**src/rtl/fifo_stream_reader.sv**
```systemverilog
// Read-side adapter that turns the FIFO's 1-cycle-latency DEQ/DOUT port into a valid/ready stream.
// Optional transfer counter (CNT port) is built only when FIFO_READER_CNT_EN is defined.
module fifo_stream_reader #(
    parameter int WIDTH = 32
`ifdef FIFO_READER_CNT_EN
    ,
    parameter int W_CNT = 16
`endif
) (
    input  logic             CLK,
    input  logic             RST,
    input  logic             F_EMPTY,
    input  logic [WIDTH-1:0] F_DOUT,
    output logic             F_DEQ,
    output logic [WIDTH-1:0] O_DATA,
    output logic             O_VALID,
    input  logic             O_READY
`ifdef FIFO_READER_CNT_EN
    ,
    output logic [W_CNT-1:0] CNT
`endif
);

    typedef logic [1:0] ptr_t;

    logic [WIDTH-1:0] skid_buf [0:2];
    ptr_t             rd_ptr;
    ptr_t             wr_ptr;
    logic [1:0]       occ;
    logic             inflight;
    logic             capture;
    logic             transfer;
    logic [2:0]       pending;

    function automatic ptr_t next_ptr(input ptr_t p);
        return (p == 2'd2) ? 2'd0 : p + 2'd1;
    endfunction

    // Words already buffered plus the one still on its way from the FIFO;
    // dequeuing only while this is below 3 guarantees a free slot on arrival.
    assign pending  = {1'b0, occ} + {2'b0, inflight};
    assign F_DEQ    = !RST && !F_EMPTY && (pending < 3'd3);
    assign capture  = inflight;
    assign O_VALID  = (occ != 2'd0);
    assign transfer = O_VALID && O_READY;

    always_comb begin
        O_DATA = skid_buf[0];
        case (rd_ptr)
            2'd1:    O_DATA = skid_buf[1];
            2'd2:    O_DATA = skid_buf[2];
            default: O_DATA = skid_buf[0];
        endcase
    end

    always_ff @(posedge CLK) begin
        if (RST) begin
            for (int i = 0; i < 3; i++) begin
                skid_buf[i] <= '0;
            end
            rd_ptr   <= 2'd0;
            wr_ptr   <= 2'd0;
            occ      <= 2'd0;
            inflight <= 1'b0;
        end else begin
            inflight <= F_DEQ;
            if (capture) begin
                for (int i = 0; i < 3; i++) begin
                    if (wr_ptr == ptr_t'(i)) begin
                        skid_buf[i] <= F_DOUT;
                    end
                end
                wr_ptr <= next_ptr(wr_ptr);
            end
            if (transfer) begin
                rd_ptr <= next_ptr(rd_ptr);
            end
            case ({capture, transfer})
                2'b10:   occ <= occ + 2'd1;
                2'b01:   occ <= occ - 2'd1;
                default: occ <= occ;
            endcase
        end
    end

    occ_bound : assert property (@(posedge CLK) disable iff (RST) pending <= 3'd3);

`ifdef FIFO_READER_CNT_EN
    logic [W_CNT-1:0] cnt_q;

    always_ff @(posedge CLK) begin
        if (RST) begin
            cnt_q <= '0;
        end else if (transfer) begin
            cnt_q <= cnt_q + W_CNT'(1);
        end
    end

    assign CNT = cnt_q;
`endif

endmodule

```
**config.mk**
```make
export PLATFORM = ihp-sg13g2
export DESIGN_NAME = fifo_stream_reader
export DESIGN_NICKNAME = d
export VERILOG_FILES = /design/src/rtl/fifo_stream_reader.sv
export SDC_FILE = /design/constraint.sdc
export NUM_CORES = 1
export LEC_CHECK = 0
export ABC_AREA = 1
export BUFFER_PORTS_ARGS = -buffer_cell sg13g2_buf_4
export CORE_MARGIN = 22
export CORE_UTILIZATION = 57
export CTS_CLUSTER_DIAMETER = 30
export DETAILED_ROUTE_END_ITERATION = 6
export PLACE_DENSITY = 0.88
export REMOVE_ABC_BUFFERS = 1
export SYNTH_ARGS = -nofsm -noshare
export SYNTH_HDL_FRONTEND = slang
export SYNTH_SLANG_ARGS = --single-unit
```
**constraint.sdc**
```tcl
create_clock -name CLK -period 1.1 [get_ports CLK]
set_input_delay 0.11 -clock CLK [delete_from_list [all_inputs] [get_ports CLK]]
set_output_delay 0.11 -clock CLK [all_outputs]
set_load 0.02 [all_outputs]
```
==> Yosys cells after proc, flatten, opt, wreduce, memory -nomap -nowiden <==
Memory sizes are Yosys's and may differ from the RTL's.
Index checks and enable logic that the tools add are counted.
{ "word_totals": {"register_bits": 7, "latch_bits": 0, "ram_bits": 96, "mem_bits_ro": 0, "inputBits": 36, "output_inout_bits": 34, "word_cells": 49, "n_memories": 1} }
{ "classes": {"n_addsub": 5, "multipliers": 0, "n_div": 0, "magnitude_cmp": 1, "n_eq_ne": 6, "n_shift": 0, "muxes": 21, "bitwise_logic": 3, "n_reduce_logical": 8} }
{ "memory_table": {"columns": ["memory", "words", "word_bits", "read_ports", "rd_clocked_by_memory_dff", "wr", "line_no", "text"], "rows": [
  ["skid_buf", 3, 32, 3, 0, 3, "26", "logic [WIDTH-1:0] skid_buf [0:2];"]
]} }
{ "op_table": {"columns": ["cell", "count"], "rows": [
  ["$mux W32", 3],
  ["$pmux W32 S2", 1],
  ["$mux W1", 14],
  ["$add A2 B1 Y2 const B", 3],
  ["$eq A2 B1 Y1 const B", 3],
  ["$eq A2 B2 Y1 const B", 3],
  ["$mux W2", 2],
  ["$pmux W2 S2", 1],
  ["$reduce_bool A2 Y1", 2],
  ["$add A2 B1 Y3", 1],
  ["$logic_and A1 B1 Y1", 3],
  ["$lt A3 B2 Y1 const B", 1],
  ["$or A1 B1 Y1", 3],
  ["$logic_not A1 Y1", 2],
  ["$logic_not A2 Y1", 1],
  ["$sub A2 B1 Y2 const B", 1]
]} }

==> Depth between registers and ports, before layout <==
Gate-level depths: netlist of the first run.
{ "logic_depth": {"word_depth": 6, "depth_mapped": 8, "ltp_nobuf": 7} }

==> Worst setup path before layout of the first run <==
OpenSTA, ideal clock, no wires.
{ "synth_path": {"path_kind": "register to output", "start": "reg rd_ptr[1]", "end": "out O_DATA[0]", "arrival_time_ns": 0.799, "required_time_ns": 0.990, "slack_ns": 0.191, "stages_incl_launch_ff": 7, "path_buffers": 2, "cell_sequence": "dfrbpq_1 > inv_1 > nor2_2 > or2_1 > buf_1 > buf_2 > o21ai_1"} }
{ "synth_between": {"elab_chain_cells": 2, "word_cells_on_any_way": 3, "classes_between": "eq/ne: 2; mux: 1"} }
{ "synth_rtl": {"columns": ["element", "line_no", "text"], "rows": [
  ["start, declared", "27", "ptr_t rd_ptr;"],
  ["start signal, assigned", "76", "rd_ptr <= next_ptr(rd_ptr);"],
  ["$eq A2 B2 Y1 / $eq A2 B1 Y1 (equally long branches)", "49", "case (rd_ptr)"],
  ["$pmux W32 S2 *", "49", null],
  ["end, declared", "15", "output logic [WIDTH-1:0] O_DATA,"]
]} }
Mark *: on every way between the ends. The rest lies on a longest branch, timed or not.

==> Final worst setup path of the first run <==
{ "layout_path": {"start": "reg rd_ptr[1]", "end": "out O_DATA[23]"} }
The elaborated chain is that of the path after synthesis.

==> results of run 1 <==
-- cell usage in the layout (no fill, tap or decap), drive strengths merged --
| master | instances |
|---|---|
| buf | 158 |
| nand2 | 128 |
| o21ai | 122 |
| tiehi | 103 |
| dfrbpq | 103 |
| inv | 55 |
| a22oi | 32 |
| dlygate4sd3 | 29 |
| mux2 | 8 |
| nor2 | 8 |
| a21oi | 7 |
| nand3 | 5 |
| nor2b | 5 |
| nand4 | 2 |
| nor3 | 2 |
| or2 | 1 |
| nand3b | 1 |
-- path summary, 6_finish.rpt --
| check | start | endpoint | slack [ns] | depth (start not counted) |
|---|---|---|---|---|
| setup / recovery | rd_ptr[1] | O_DATA[23] | -0.34 | 7 |
| hold / removal | F_DOUT[24] | skid_buf[0][24] | 0.05 | 4 |
| setup reg to reg | wr_ptr[1] | skid_buf[0][42] | -0.01 | 8 |
| hold reg to reg | skid_buf[0][81] | skid_buf[0][81] | 0.29 | 2 |
-- state kept, by name (all words and copies together) (netlist names) --
signal / cells
skid_buf: 96
rd_ptr: 2
capture: 1
occ: 2
wr_ptr: 2
-- metal layers --
layer   routed length (µm)  GRT usage (%)
Metal4                2460          0.485
Metal3                8060           12.6
Metal2               11400           25.4
Metal5                  74              0
-- worst register-to-register path, stage delays in order, from the launching register on --
cell      delay [ns]
dfrbpq_1        0.22
inv_1           0.06
nand3_1         0.06
nand2_2         0.06
inv_1           0.13
buf_4           0.16
buf_1           0.12
nand2_1         0.10
o21ai_1         0.07
-- metrics by stage --
stage | hold WS [ns] | power [mW] | utilization, % | TNS, ns | std cells
2_1_floorplan | 0.163 | 5.66 | - | -19.66 | 573
3_3_place_gp | 0.265 | 6.01 | 71.4 | 0 | 700
3_5_place_dp | 0.267 | 6.04 | 71.4 | -0.131 | 700
4_1_cts | 0.0176 | 8.21 | 79.1 | -6.83 | 761
5_1_grt | 0.0445 | 8.54 | 80.4 | -12.20 | 769
6_report | 0.0524 | 8.35 | 80.4 | -8.65 | 769
-- Yosys cell counts --
master,number
o21ai_1,122
nand2_1,105
dfrbpq_1,103
inv_1,43
a22oi_1,32
nand2_2,23
buf_2,10
buf_1,9
buf_4,8
mux2_1,8
a21oi_1,7
nor2_1,6
nand3_1,5
nor2b_1,5
buf_8,4
nand4_1,2
nor2_2,2
nor3_1,2
inv_2,1
inv_4,1
inv_8,1
nand3b_1,1
or2_1,1
tiehi,1
-- cell type report --
| type | instances | area [µm²] | area share (%) |
|---|---|---|---|
| clock buffer | 17 | 392 | 3.29 |
| clock inverter | 9 | 49.0 | 0.412 |
| sequential | 103 | 5050 | 42.5 |
| timing repair buffer | 170 | 2460 | 20.7 |
| multi-input combinational | 321 | 2910 | 24.5 |
| tie | 103 | 748 | 6.28 |
| inverter | 46 | 283 | 2.38 |
-- where the power goes --
part / switching (mW) / internal, mW / total, mW
Sequential: 0.0663 / 5.25 / 5.32
Clock: 0.972 / 1.12 / 2.10
Combinational: 0.490 / 0.449 / 0.939
Total: 1.53 / 6.82 / 8.35
-- cell families after synthesis --
| family | after synthesis | synth area share (%) |
|---|---|---|
| AO/OA/AOI/OAI | 161 | 17.7 |
| AND/OR/NAND/NOR | 152 | 14.3 |
| flip-flops | 103 | 58.8 |
| other | 1 | 0.0846 |
| buffers and inverters | 77 | 7.42 |
| multiplexers | 8 | 1.69 |
-- timing repair --
| action | CTS | global route |
|---|---|---|
| pin swaps | 6 | 12 |
| hold buffers | 29 | 1 |
| endpoints found under the setup margin | 33 | 91 |
| resized for setup | 31 | 18 |
| endpoints found under the hold margin | 83 | 4 |
| setup buffers | 6 | 8 |
==> run metrics, run 1 <==
Max Cap Violations 0; largest net degree at the start of global routing 17; P_leak between 200 and 300 nW; area grow syn2layout 38.6%; Ys Warns 1; Synth area leader dfrbpq_1; Rel. slew slack between 90% and 100%; H-tree depth 4; GRT Util Overall 9.23%; min cycle time layout 1.44 ns; slack of the critical path -0.339 ns; required time of the worst setup path 0.99 ns; Tap Cells 0; final setup fails 63; Initial Util between 50% and 60%; GPL Wtd Cong about 0.52; CP max-delay cell dfrbpq_2; Fmax ~0.69 GHz; Vias about 4800; Core ar. between 10000 and 15000 µm²; CTS tree built; CP delay by family, top buffers and inverters; largest buffer count on any clock path 2; Synth top area share 58.8%; worst min-delay path class primary input to flip-flop; crit path kind flip-flop to primary output; post-synthesis sequential area ratio between 50% and 60%; Power Density 702 nW/µm²; status complete, but fails checks; Worst-Margin Slew a little under 0.2 ns; DRT Pass-1 Iters 5; Avg Cell Area, Syn 17.1 µm²; WL final about 22000 µm; Rows 32; Clock Pin Slew Worst Setup and Hold Paths approximately 0.040 ns; failing checks fanout limit, setup timing; nets approximately 800; antenna violations before repair 0; Yosys reg bits approximately 100; Syn Inst Count approximately 500; port bufs a little under 70; Netlist Area Pre-Place about 8600 µm²; Finished Cell Area about 12000 µm²; routed len/inst around 29 µm; CTS sink cnt ~100; CP max FO 8; Max Slew Vio Count 0; Die Wd ~170 µm; post-route ant nets 0; number of fill cells in the layout a little over 500; ranking of synthesized cells by area dfrbpq_1 (59%), o21ai_1 (13%), nand2_1 (8.9%), a22oi_1 (4.0%), nand2_2 (2.9%); nature of the critical path endpoint primary output; Vias per Instance between 6 and 7; gr ovfl total 0; Post-DP Area approximately 11000 µm²; CTS Buf Count 17; Starting DRT DRC Count 396; vias in the first global route 4380; period utilization 131%; Max VDD drop between 0.01 and 0.015 V; Startpoint Class flip-flop; crit-path cells inv_4 > nor2_2 > or2_2 > buf_8 > buf_16 > o21ai_1 > buf_4; die footprint 27800 µm²; share of cells above drive strength 1 a little over a fifth; first-pass GRT wire length 29300 µm; Die Y 167 µm; Inserted Diodes 0; drc violations 0; Final Hold Fails 0; DP Worst Slack -0.0452 ns; dpl hpwl between 10000 and 15000 µm; Clock Skew 0.00713 ns; Root Driver buf_4; Worst Path Buf+Inv 4; max-fanout violation count 1; I/O pin count 70; Crit path largest cell delay 0.21 ns; Distinct cells, synth 24; clock latency on the worst-skew pair ~0.34 ns; RSZ-0062 raised after global routing yes; Arr. time, crit path approximately 1.3 ns
No activity file was read; power rests on OpenSTA's default activity.
==> inputs of run 2 (changes only) <==
--- a/config.mk
+++ b/config.mk
@@ -13,6 +13,7 @@
 export DETAILED_ROUTE_END_ITERATION = 6
 export PLACE_DENSITY = 0.88
 export REMOVE_ABC_BUFFERS = 1
+export SKIP_CTS_REPAIR_TIMING = 1
 export SYNTH_ARGS = -nofsm -noshare
 export SYNTH_HDL_FRONTEND = slang
 export SYNTH_SLANG_ARGS = --single-unit
==> run 2 against run 1 <==
  * The run still ends with fanout limit, setup timing unresolved
  * Design area shrank 0.41%
  * Die area is the same
  * Register-to-register slack improved by 0.07 ns
  * Final cell count shrank 0.39%
  * Clock skew is 0.0031 ns lower
  * Total power shrank 1.2%
  * Maximum frequency up 3.9%
  * Clock power fell by 3%
  * Count of clock-buffer cells in the layout stayed put
  * Sequential share of layout area up 0.18 points
  * Hold slack got worse by 0.013 ns
==> run metrics, run 2 (same netlist as run 1, synthesis figures left out) <==
Crit path largest cell delay approximately 0.20 ns; drc violations 0; CTS Buf Count 17; CP max FO 8; most common cell after layout, fill and taps aside o21ai_1; post-route ant nets 0; Root Driver buf_4; Clock Skew approximately 0.004 ns; worst reg2reg path endpoint skid_buf[0][95]; area grow syn2layout 38.0%; nets about 800; routed len/inst roughly 25 µm; r2r setup slk around 0.060 ns; Metal4 wire length approximately 1300 µm; Post-DP Area 10600 µm²; nature of the critical path endpoint primary output; largest net degree at the start of global routing 17; min cycle time layout about 1.4 ns; period utilization 126%; Clk network pwr share 24.8%; Max Cap Violations 0; Finished Cell Area 11800 µm²; crit path from rd_ptr[0]; CP max-delay cell dfrbpq_2; clock latency on the worst-skew pair around 0.34 ns; HP Start F_DOUT[24]; Rows 32; RSZ-0062 raised after global routing yes; Hold EP skid_buf[0][24]; share of cells above drive strength 1 21.0%; Max VDD drop between 0.009 and 0.01 V; switching share of power between 15 and 20%; Clock Pin Slew Worst Setup and Hold Paths 0.04 ns; WL final about 19000 µm; reg2reg start wr_ptr[0]; worst hold slack roughly 0.039 ns; Initial Util between 50% and 60%; antenna violations before repair 0; Cells after DPL 700; DRT Pass-1 Iters 4; max FFs per register 96; CTS sink cnt 103; Biggest register skid_buf; Startpoint Class flip-flop; Die Wd 167 µm; Switch Pwr 1.44 mW; DP Worst Slack -0.0452 ns; Worst Reg-to-Reg Cells 6; Fmax a little over 0.7 GHz; crit-path cells inv_2 > nor2_2 > or2_2 > buf_8 > buf_16 > o21ai_1 > buf_4; required time of the worst setup path roughly 1 ns; gr ovfl total 0; port bufs between 60 and 70; failing checks fanout limit, setup timing; CTS tree built; Metal3 WL post-DR 7290 µm; first-pass GRT wire length around 26000 µm; Inserted Diodes 0; GPL Wtd Cong 0.520; Max Slew Vio Count 0; Worst-Margin Slew 0.190 ns; WHS Path Cells 4; Vias 4363; P_int 6.81 mW; fin cells 766; most frequent cells in the layout o21ai_1 (122), nand2_1 (103), tiehi (103); crit path kind flip-flop to primary output; Die Y roughly 170 µm; sequential share of power 64.4%; slack of the critical path -0.284 ns; worst min-delay path class primary input to flip-flop; Rel. slew slack between 90 and 100%; dpl hpwl around 13000 µm; P_leak approximately 300 nW; number of fill cells in the layout about 530; Power Density 696 nW/µm²; vias in the first global route approximately 4100; die footprint approximately 28000 µm²; status complete, but fails checks; Vias per Instance roughly 5.7; Final Hold Fails 0; Tap Cells 0; final setup fails between 70 and 80; combinational group share of total power 10.8%; Core ar. between 10000 and 15000 µm²; largest buffer count on any clock path 2; Arr. time, crit path between 1 and 1.5 ns; Metal2 WL around 10000 µm; I/O pin count 70; Starting DRT DRC Count 270; max-fanout violation count 1; H-tree depth 4; GRT Util Overall approximately 8.2%
## run 2: changes by cell type in the layout (fill, tap and decap cells not counted)
cell / change
nor2_2: +1
buf_2: +1
nor2_1: -1
buf_8: +1
buf_1: -3
buf_4: -1
nand2_2: -1
nand2_1: +1
buf_16: -1
## run 2: final cells by class
cell class | instances | area (µm²) | area share, %
clock inverters | 9 | 49.0 | 0.413
inverters | 46 | 283 | 2.39
clock buffers | 17 | 392 | 3.31
tie cells | 103 | 748 | 6.31
flip-flops and latches | 103 | 5050 | 42.6
multi-input cells | 321 | 2910 | 24.6
repair buffers | 167 | 2410 | 20.4
## run 2: worst max-delay path: cells and delay by family (launching register included)
kind	cells	cell delay (ns)
buffers and inverters	4	0.37
AOI/OAI and AO/OA	1	0.13
DFF	1	0.20
and+or+nand+nor	2	0.24
## run 2: through the flow
stage	total power [mW]	utilization, %	TNS, ns
finish	8.25	80.0	-7.93
global route	8.45	80.0	-11.96
CTS	8.05	74.4	-10.94
detailed placement	6.04	71.4	-0.131
floorplan	5.66	-	-19.66
global placement	6.01	71.4	0
## run 2: power by group through the flow
stage               registers (mW)  clock network, mW  logic (mW)
finish                        5.31               2.04       0.893
global route                  5.32               2.18       0.959
CTS                           5.30               2.05       0.688
detailed placement            5.36                  0       0.680
global placement              5.35                  0       0.659
floorplan                     5.34                  0       0.320
## run 2: worst max path at each step
stage / slack (ns) / cells past startpoint / end
after CTS: -0.43 / 7 / O_DATA[28]
after global placement: 0.04 / 7 / O_DATA[16]
after floorplan: -0.31 / 4 / O_DATA[0]
after global routing: -0.37 / 7 / O_DATA[21]
after detailed placement: -0.05 / 7 / O_DATA[28]
final: -0.28 / 7 / O_DATA[21]
## run 2: metal layers
metal,vias to the layer above,share of wire (%),global-route usage [%]
Metal5,-,0.0053,0
Metal2,1970,54,22.0
Metal1,2180,-,-
Metal3,211,39,12.0
Metal4,2,7.2,0.0647
==> inputs of run 3 (changes only) <==
--- a/config.mk
+++ b/config.mk
@@ -8,10 +8,11 @@
 export ABC_AREA = 1
 export BUFFER_PORTS_ARGS = -buffer_cell sg13g2_buf_4
 export CORE_MARGIN = 22
-export CORE_UTILIZATION = 57
+export CORE_UTILIZATION = 58
+export CTS_BUF_LIST = sg13g2_buf_4 sg13g2_buf_8
 export CTS_CLUSTER_DIAMETER = 30
 export DETAILED_ROUTE_END_ITERATION = 6
-export PLACE_DENSITY = 0.88
+export PLACE_DENSITY = 0.89
 export REMOVE_ABC_BUFFERS = 1
 export SKIP_CTS_REPAIR_TIMING = 1
 export SYNTH_ARGS = -nofsm -noshare
==> run 3 against run 2 <==
  * The run still ends with fanout limit, setup timing unresolved
  * Maximum frequency decreased by 1.9%
  * Global-route usage decreased by 0.11 points
  * Flip-flop and latch count unchanged
  * Core utilization increased by 0.94 points
  * Critical path type unchanged
==> run metrics, run 3 (same netlist as run 1, synthesis figures left out) <==
GRT Util Overall approximately 8.1%; Vias 4553; Worst-Margin Slew slightly above 0.2 ns; final setup fails 33; Root Driver buf_4; status complete, but fails checks; crit path kind flip-flop to primary output; share of cells above drive strength 1 between 20% and 30%; Rel. slew slack between 90% and 100%; P_leak between 200 and 300 nW; Die Y between 150 and 200 µm; Core ar. around 15000 µm²; Arr. time, crit path 1.30 ns; Biggest register skid_buf; Max Cap Violations 0; Tap Cells 0; RSZ-0062 raised after global routing yes; H-tree depth 4; Die Wd 166 µm; max FFs per register 96; vias in the first global route roughly 4000; CTS sink cnt roughly 100; Max VDD drop 0.0136 V; DRT Pass-1 Iters 5; CTS tree built; Vias per Instance approximately 6; r2r setup slk -0.01 ns; Fmax 0.709 GHz; antenna violations before repair 0; largest net degree at the start of global routing 17; Metal2 WL approximately 11000 µm; routed len/inst ~26 µm; Post-DP Area between 10000 and 15000 µm²; number of fill cells in the layout around 480; failing checks fanout limit, setup timing; Finished Cell Area 11900 µm²; Initial Util about three fifths; DP Worst Slack -0.0114 ns; clock latency on the worst-skew pair between 0.3 and 0.4 ns; first-pass GRT wire length about 26000 µm; CP max FO 8; top sig layer Metal5; port bufs slightly below 70; nature of the critical path endpoint primary output; TNS Setup -7.79 ns; most frequent cells in the layout o21ai_1 (122), nand2_1 (103), tiehi (103); Rows 32; largest buffer count on any clock path 2; Clock Pin Slew Worst Setup and Hold Paths roughly 0.04 ns; required time of the worst setup path about 0.99 ns; worst min-delay path class primary input to flip-flop; drc violations 0; I/O pin count 70; nets 798; Power Density approximately 700 nW/µm²; Metal4 wire length roughly 1700 µm; area grow syn2layout 38.6%; WL final about 20000 µm; most common cell after layout, fill and taps aside o21ai_1; CTS Buf Count 17; die footprint 27400 µm²; Max Slew Vio Count 0; Clock Skew between 0.003 and 0.004 ns; Inserted Diodes 0; Startpoint Class flip-flop; period utilization 128%; Starting DRT DRC Count 232; min cycle time layout between 1 and 1.5 ns; max-fanout violation count 1; Util after Layout roughly four fifths; dpl hpwl roughly 13000 µm; post-route ant nets 0; Metal3 WL post-DR between 7000 and 8000 µm; slack of the critical path -0.311 ns; gr ovfl total 0; GPL Wtd Cong ~0.53; Final Hold Fails 0
[run 3: cell types whose count changed in the layout (fill, tap and decap cells not counted), moves of 2 or more]
cell | before | now
buf_8 | 33 | 36
buf_2 | 6 | 11
buf_4 | 80 | 76
buf_1 | 34 | 32
[run 3: final cells by class]
class,count,area [µm²],area share (%)
inverters,46,279,2.35
repair buffers,170,2470,20.8
clock inverters,9,49.0,0.412
clock buffers,17,392,3.29
multi-input cells,321,2900,24.4
flip-flops and latches,103,5050,42.5
tie cells,103,748,6.28
[run 3: stage by stage]
stage	hold slack, ns	instances	total power [mW]
2_1_floorplan	0.163	573	5.66
3_3_place_gp	0.267	697	6.02
3_5_place_dp	0.274	697	6.05
4_1_cts	-0.0839	723	8.05
5_1_grt	0.0157	769	8.53
6_report	0.0265	769	8.31
[run 3: path summary, 6_finish.rpt]
| kind | to | start | depth (start not counted) |
|---|---|---|---|
| worst min register to register | skid_buf[0][25] | skid_buf[0][25] | 2 |
| worst max register to register | skid_buf[0][3] | wr_ptr[0] | 7 |
| worst max-delay path | O_DATA[12] | rd_ptr[0] | 7 |
| worst min-delay path | skid_buf[0][24] | F_DOUT[24] | 4 |
[run 3: metal layers]
metal | global-route usage [%] | vias to the layer above
Metal1 | - | 2188
Metal2 | 21.6 | 2113
Metal3 | 11.5 | 248
Metal4 | 0.523 | 4
Metal5 | 0 | -
[run 3: critical path, cell delays in order (launching register included)]
cell and delay, ns:
dfrbpq_2 0.20, inv_2 0.04, nor2_2 0.05, or2_2 0.19, buf_8 0.12, buf_16 0.08, o21ai_1 0.13, buf_4 0.15
[run 3: report_power, final]
group          internal, mW  switching [mW]
registers              5.25          0.0609
logic                 0.454           0.472
clock network          1.12           0.949
